$ cat src/rtl/sr_drive_controller.sv
// sr_drive_controller
//
// Initiator side of an SR storage-element bank. A request (set/clear masks)
// is taken over a valid/ready handshake. The controller then pulses S/R into
// WIDTH SR flip-flops and checks the Q/Q_bar feedback. It reports the outcome
// with a one-cycle done pulse and a held error code.
//
// Ports
//   Clock      rising-edge clock
//   Reset      synchronous, active-high reset
//   req_valid  request present
//   req_ready  controller can accept a request (high only in IDLE)
//   req_set    bits to set
//   req_clr    bits to clear
//   S, R       registered set/reset drive to the bank; S & R is always zero
//   Q, Q_bar   bank feedback
//   done       one-cycle completion pulse
//   error      last operation failed; valid with done, held until next accept
//   err_code   00 ok, 01 overlap, 10 timeout, 11 Q/Q_bar inconsistent
//
// Timing, with accept at edge E0:
//   - S/R are high from E0 to E(PULSE_CYCLES).
//   - The first feedback check happens at E(PULSE_CYCLES+1).
//   - done is high for the cycle that follows the deciding edge.
//   - Overlapping or empty requests decide at the accept edge itself.
module sr_drive_controller #(
    parameter int WIDTH        = 4,
    parameter int PULSE_CYCLES = 2,
    parameter int TIMEOUT      = 4
) (
    input  logic             Clock,
    input  logic             Reset,
    input  logic             req_valid,
    output logic             req_ready,
    input  logic [WIDTH-1:0] req_set,
    input  logic [WIDTH-1:0] req_clr,
    output logic [WIDTH-1:0] S,
    output logic [WIDTH-1:0] R,
    input  logic [WIDTH-1:0] Q,
    input  logic [WIDTH-1:0] Q_bar,
    output logic             done,
    output logic             error,
    output logic [1:0]       err_code
);

    localparam int PW = $clog2(PULSE_CYCLES) + 1;
    localparam int TW = $clog2(TIMEOUT) + 1;
    localparam logic [PW-1:0] PULSE_LAST = PW'(PULSE_CYCLES);
    localparam logic [TW-1:0] TO_LAST    = TW'(TIMEOUT - 1);

    localparam logic [1:0] CODE_OK      = 2'b00;
    localparam logic [1:0] CODE_OVERLAP = 2'b01;
    localparam logic [1:0] CODE_TIMEOUT = 2'b10;
    localparam logic [1:0] CODE_INCONS  = 2'b11;

    typedef enum logic [1:0] {IDLE, DRIVE, CHECK, RESP} state_t;

    state_t           state, state_nx;
    logic [PW-1:0]    pcnt, pcnt_nx;
    logic [TW-1:0]    tcnt, tcnt_nx;
    logic [WIDTH-1:0] set_m, clr_m, set_nx, clr_nx;
    logic [WIDTH-1:0] s_nx, r_nx;
    logic             done_nx, error_nx;
    logic [1:0]       code_nx;

    // Feedback is good when every set bit reads 1 and every cleared bit
    // reads 0. Q_bar must also be the complement of Q on those bits.
    // Bits outside the request are don't-care.
    function automatic logic fb_pass(input logic [WIDTH-1:0] q,
                                     input logic [WIDTH-1:0] qb,
                                     input logic [WIDTH-1:0] sm,
                                     input logic [WIDTH-1:0] cm);
        logic [WIDTH-1:0] aff;
        aff = sm | cm;
        return ((q & sm) == sm) && ((q & cm) == '0) && (((qb ^ ~q) & aff) == '0);
    endfunction

    // An affected bit whose Q equals Q_bar points to a broken element
    // rather than a slow one.
    function automatic logic fb_incons(input logic [WIDTH-1:0] q,
                                       input logic [WIDTH-1:0] qb,
                                       input logic [WIDTH-1:0] aff);
        return ((q ~^ qb) & aff) != '0;
    endfunction

    assign req_ready = (state == IDLE);

    always_comb begin
        state_nx = state;
        pcnt_nx  = pcnt;
        tcnt_nx  = tcnt;
        set_nx   = set_m;
        clr_nx   = clr_m;
        s_nx     = S;
        r_nx     = R;
        done_nx  = 1'b0;
        error_nx = error;
        code_nx  = err_code;

        unique case (state)
            IDLE: begin
                if (req_valid) begin
                    set_nx   = req_set;
                    clr_nx   = req_clr;
                    pcnt_nx  = '0;
                    tcnt_nx  = '0;
                    error_nx = 1'b0;
                    code_nx  = CODE_OK;
                    if ((req_set & req_clr) != '0) begin
                        // Conflicting masks are rejected without driving anything.
                        error_nx = 1'b1;
                        code_nx  = CODE_OVERLAP;
                        done_nx  = 1'b1;
                        state_nx = RESP;
                    end else if ((req_set | req_clr) == '0) begin
                        done_nx  = 1'b1;
                        state_nx = RESP;
                    end else begin
                        s_nx     = req_set;
                        r_nx     = req_clr;
                        pcnt_nx  = PW'(1);
                        state_nx = DRIVE;
                    end
                end
            end
            DRIVE: begin
                if (pcnt == PULSE_LAST) begin
                    s_nx     = '0;
                    r_nx     = '0;
                    state_nx = CHECK;
                end else begin
                    pcnt_nx = pcnt + PW'(1);
                end
            end
            CHECK: begin
                if (fb_pass(Q, Q_bar, set_m, clr_m)) begin
                    done_nx  = 1'b1;
                    state_nx = RESP;
                end else if (tcnt == TO_LAST) begin
                    done_nx  = 1'b1;
                    error_nx = 1'b1;
                    code_nx  = fb_incons(Q, Q_bar, set_m | clr_m) ? CODE_INCONS : CODE_TIMEOUT;
                    state_nx = RESP;
                end else begin
                    tcnt_nx = tcnt + TW'(1);
                end
            end
            RESP: begin
                state_nx = IDLE;
            end
            default: begin
                state_nx = IDLE;
            end
        endcase
    end

    // Control and drive registers
    always_ff @(posedge Clock) begin
        if (Reset) begin
            state    <= IDLE;
            pcnt     <= '0;
            tcnt     <= '0;
            S        <= '0;
            R        <= '0;
            done     <= 1'b0;
            error    <= 1'b0;
            err_code <= CODE_OK;
        end else begin
            state    <= state_nx;
            pcnt     <= pcnt_nx;
            tcnt     <= tcnt_nx;
            S        <= s_nx;
            R        <= r_nx;
            done     <= done_nx;
            error    <= error_nx;
            err_code <= code_nx;
        end
    end

    // Request masks: data only, always rewritten at accept
    always_ff @(posedge Clock) begin
        set_m <= set_nx;
        clr_m <= clr_nx;
    end

endmodule

$ cat config.mk
export PLATFORM = ihp-sg13g2
export DESIGN_NAME = sr_drive_controller
export DESIGN_NICKNAME = d
export VERILOG_FILES = /design/src/rtl/sr_drive_controller.sv
export SDC_FILE = /design/constraint.sdc
export NUM_CORES = 1
export LEC_CHECK = 0
export BUFFER_PORTS_ARGS = -buffer_cell sg13g2_buf_2
export CORE_MARGIN = 18
export CORE_UTILIZATION = 35
export CTS_CLUSTER_DIAMETER = 50
export DETAILED_ROUTE_END_ITERATION = 8
export SKIP_LAST_GASP = 1
export SLEW_MARGIN = 40
export SYNTH_ARGS = -nofsm -noshare
export SYNTH_HDL_FRONTEND = slang
export SYNTH_SLANG_ARGS = --single-unit
$ cat constraint.sdc
create_clock -name Clock -period 1.1 [get_ports Clock]
set_input_delay 0.055 -clock Clock [delete_from_list [all_inputs] [get_ports Clock]]
set_output_delay 0.055 -clock Clock [all_outputs]
set_load 0.05 [all_outputs]
# Word level (Yosys, flattened, before mapping)
# Index checks and enable logic that the tools add are counted.
[totals]
reg_bits = 27
latch_bits = 0
ramBits = 0
rom_bits = 0
output_inout_bits = 13
elab_cells = 95
mem_count = 0
[classes]
n_addsub = 2
n_mul = 0
n_div = 0
magnitude_cmp = 0
n_eq_ne = 15
n_shift = 0
mux = 42
bitwise = 10
reduce_logical = 16
[op_table]
columns = ["cell", "n"]
rows = [
  ["4-bit 2-to-1 mux", 7],
  ["2-bit 2-to-1 mux", 11],
  ["4-bit AND", 5],
  ["2-bit inequality test (second input constant)", 8],
  ["4-bit one-hot mux with 2 select lines", 2],
  ["1-bit 2-to-1 mux", 13],
  ["4-bit logical NOT", 3],
  ["3-bit 2-to-1 mux", 3],
  ["4-bit OR", 2],
  ["2-bit one-hot mux with 2 select lines", 2],
  ["2-bit one-hot mux with 4 select lines", 1],
  ["4-bit AND reduction", 2],
  ["4-bit nonzero test", 2],
  ["2-bit equality test (second input constant)", 3],
  ["3-bit one-hot mux with 2 select lines", 1],
  ["3-bit AND reduction", 2],
  ["5-bit AND reduction", 1],
  ["4-bit equality test", 1],
  ["4-bit NOT", 1],
  ["1-bit one-hot mux with 2 select lines", 2],
  ["2-bit nonzero test", 2],
  ["4-bit bitwise XNOR", 1],
  ["4-bit XOR", 1],
  ["3-bit by 1-bit adder with 3-bit output (second input constant)", 1],
  ["other kinds (7)", 8],
]

# Depth between registers and ports, before layout
[depth]
ltp_word = 7
depth_mapped = 7
depth_no_buf = 5

# Least setup slack after synthesis
# OpenSTA, ideal clock, no wires.
[synth_timing]
path_kind = "register to register"
start = "register state[1]"
end = "register done"
t_arrival_ns = 1.098
t_required_ns = 0.983
setup_slack_ns = -0.115
path_stages_with_launch = 8
path_buffers = 2
period_less_slack_ns = 1.215
path_cell_list = "dfrbpq_1 buf_2 nor2_1 nand2_1 buf_2 nor3_1 o21ai_1 nand2_1"
[synth_via]
elab_chain_len = 2
[synth_lines]
columns = ["item", "line_no", "rtl"]
rows = [
  ["start: declaration", "58", "state_t state, state_nx;"],
  ["start signal: assignment", "169", "state <= state_nx;"],
  ["2-bit logical NOT", "--", ""],
  ["named net req_ready", "34", "output logic req_ready,"],
  ["1-bit one-hot mux with 2 select lines", "100", "unique case (state)"],
  ["end signal: assignment", "174", "done <= done_nx;"],
  ["end: declaration", "41", "output logic done,"],
]
# The timed path passes the listed nets, and every way through them passes these cells.
# A chain may end at the register's enable or synchronous reset.

# Worst setup path in the final report
[layout_timing]
start = "register pcnt[1]"
end = "register R[3]"
[layout_via]
elab_chain_len = 3
[layout_lines]
columns = ["item", "line_no", "rtl"]
rows = [
  ["start: declaration", "59", "logic [PW-1:0] pcnt, pcnt_nx;"],
  ["start signal: assignment", "170", "pcnt <= pcnt_nx;"],
  ["2-bit equality test", "127", "if (pcnt == PULSE_LAST) begin"],
  ["2-bit inequality test (no source line)", "--", ""],
  ["5-bit AND reduction (no source line)", "--", ""],
  ["end signal: assignment", "173", "R <= r_nx;"],
  ["end: declaration", "38", "output logic [WIDTH-1:0] R,"],
]
# Every way passes these cells.

==> flow_summary.ini <==
[outcome]
run_status = finished, final reports clean

[sta]
max-slew-margin-rel_pct = 90.0
fmax_mhz = 972
rsz_0062_raised_after_global_routing = false
final-max-slew-violation-count = 0
fanout_violations = 0
worstMarginPinSlew_ns = 0.252
finClkSkew_ns = 0.00246
finalCriticalPeriod_ns = 1.03
setup_viol = 0
final_period_utilization_pct = 93.5
setup_total_negative_slack_ns = 0
timing.final.hold_violations = 0

[global_route]
grt_antenna_before_repair = 0
largest_net_degree_at_the_start_of_global_routing = 9
grt.overflow.total = 0
grt_pass1_vias = 1265
wire_length_of_the_first_global_routing_pass_um = 7570
total_global_routing_track_utilization_pct = 4.38

[die]
die_area_sq_um = 15500
n_tap_cell = 0
die_height_um = 125
core.rowCount = 23
die_w_um = 125
effective_utilization_at_floorplan_pct = 35.9
ports_placed_on_the_boundary = 32
core_region_area_sq_um = 7640

[placed_design]
place_congestion = 0.510
buffer_ports.inserted = 31
dp.final_hpwl_um = 3940

[setup_path]
rr_endpoint = R[3]
path_class = flip-flop to flip-flop
cp_max_fo = 8
critical_path.reg2reg.startpoint = pcnt[1]
worst_path_largest_cell_delay_ns = 0.22
worstSetupStartpointType = flip-flop
reg2regPathDepth = 6
critPathSlowestCell = sg13g2_dfrbpq_1
critPathLaunch = pcnt[1]
worst-endpoint-arrival_ns = 1.11
endpoint = R[3]
crit_required_ns = 1.18
cp_cell_sequence = nor2b_2 > nand2_1 > a21o_1 > buf_2 > o21ai_1 > a21oi_1
worst_setup_path_end_kind = flip-flop
regToRegSetupSlack_ns = 0.07

[route]
detail_route.vias_per_cell = 5.64
drt-total-wl_um = 4850
antenna_left = 0
initialDrtViolationCount = 61
routedWlPerCell_um = 21.5
drt_pre_antenna_iters = 4
drt_drc_violations_left = 0
route.vias.total = 1275

[synthesis]
distinct_cell_type_count_after_synthesis = 30
synth_top_cells_by_area = sg13g2_dfrbpq_1, sg13g2_mux2_1, sg13g2_o21ai_1, sg13g2_or4_1, sg13g2_a21oi_1
postSynthAreaPerCell_sq_um = 16.9
post_synth_and_or_nand_nor_area_fraction_pct = 20.3
synth_compound_gate_area_share_pct = 13.9
mux_share_of_post_synthesis_cell_area_pct = 8.66
synth_seq_cells = 27
synth.cells.most_frequent = sg13g2_dfrbpq_1, sg13g2_o21ai_1, sg13g2_inv_1, sg13g2_a21oi_1, sg13g2_mux2_1
post_synth_inst_count = 162
ys_seq_area_share_pct = 48.2
synth_most_common_cell = sg13g2_dfrbpq_1
netlist.top_cell.by_area = sg13g2_dfrbpq_1
post_synth_xor_area_fraction_pct = 2.12
count_of_warnings_emitted_by_yosys = 1
yosysTopAreaCellShare_pct = 48.2
combinational_family_with_the_most_area_after_synthesis = simple AND/OR/NAND/NOR gates
yosys_most_used_dff = sg13g2_dfrbpq_1
syn_area_sq_um = 2740

[power_and_ir_drop]
vdd.ir_drop.worst_v = 0.00648
pwr_density_cell_nw_per_um2 = 683
cellLeakagePower_nw = 283

[finish]
area_growth_from_synthesis_to_layout_pct = 19.8
postLayoutCoreUtil_pct = 43.1
filler_cell_count = 479
design.final.nets = 246
n_antenna_cell = 0
post_route_cells_drive_above_1_share_pct = 21.2

[clock_tree]
clockBufferDepth = 2
worstSkewPairLatency_ns = 0.20
tritoncts = done
cts_setup_buffers = 0
clkSlewWorstSetupHoldPaths_ns = 0.05
root_buffer = sg13g2_buf_4
cts_num_sinks = 27
clock_tree.htree_level_count = 2
cts_buffers = 5

[hold_path]
hold_path_class = primary input to flip-flop

[flow_run]
maxCapViolations = 0
## per-stage QoR
stage          setup slack (ns)  instances  hold WS [ns]  total power (W)  cell area [sq um]
2_1_floorplan            0.0749        188         0.173          0.00178               2940
3_3_place_gp             0.0835        220         0.242          0.00188               3200
3_5_place_dp             0.0892        220         0.234          0.00189               3200
4_1_cts                  0.0394        226        0.0227          0.00226               3270
5_1_grt                 0.00893        226        0.0342          0.00234               3290
6_report                 0.0713        226        0.0278          0.00225               3290
## flip-flops by register name (all words and copies together), names as in the netlist
name,flops
S,4
pcnt,2
err_code,2
set_m,4
tcnt,3
state,2
R,4
error,1
clr_m,4
done,1
## area by class of cell
| cell class | instances | area [sq um] | share of cell area, % |
|---|---|---|---|
| inverter | 14 | 76.2 | 2.32 |
| timing repair buffer | 42 | 365 | 11.1 |
| multi-input combinational | 110 | 1250 | 38.0 |
| tie | 27 | 196 | 5.96 |
| clock buffer | 5 | 72.6 | 2.21 |
| clock inverter | 1 | 5.44 | 0.166 |
| sequential | 27 | 1320 | 40.3 |
## layout by cell type, fill, tap and decap left out, drive strengths merged
master / instances
and3: 2
nand2: 9
or2: 6
nand3b: 1
xnor2: 4
nor2: 7
inv: 15
a21o: 2
mux2: 13
tiehi: 27
a221oi: 1
nor3: 7
dfrbpq: 27
o21ai: 18
nand3: 1
and2: 4
buf: 47
nand2b: 3
nor4: 4
nor2b: 1
or4: 9
a22oi: 5
a21oi: 13
## worst max-delay path: cells and delay by family (launching register included)
kind	cells	cell delay (ns)
compound gates	3	0.35
buf+inv	1	0.13
simple gates	2	0.22
flops	1	0.22
## power by group
group          internal, W  switching (W)
clock network     0.000171       0.000203
registers          0.00145      0.0000466
logic             0.000167       0.000204
## routing by layer
layer | track usage [%] | vias up | wire [um] | part of all wire [%]
Metal5 | 0 | - | 0 | 0
Metal4 | 0 | 0 | 89 | 1.8
Metal3 | 6.95 | 29 | 2180 | 45
Metal2 | 11.1 | 560 | 2580 | 53
Metal1 | - | 686 | - | -
## worst min-delay path by stage
stage           from       end  cells after the start
2_1_floorplan  Reset  state[1]                      2
3_3_place_gp   Reset   pcnt[0]                      2
3_5_place_dp   Reset   pcnt[0]                      2
4_1_cts        Reset   pcnt[0]                      2
5_1_grt        Reset   pcnt[0]                      2
6_report       Reset   pcnt[0]                      2
## timing repair
item	CTS	global route
hold buffers	0	0
endpoints found under the setup margin	0	6
gates resized for setup	0	4
## cell families (layout without fill, tap and decap cells)
kind of cell,after synthesis,after routing
and+or+nand+nor,54,54
other,1,27
muxes,13,13
AOI/OAI and AO/OA,39,39
buffers and inverters,24,62
DFF,27,27
xor gates and xnor gates,4,4
(Power assumes the default switching activity.)
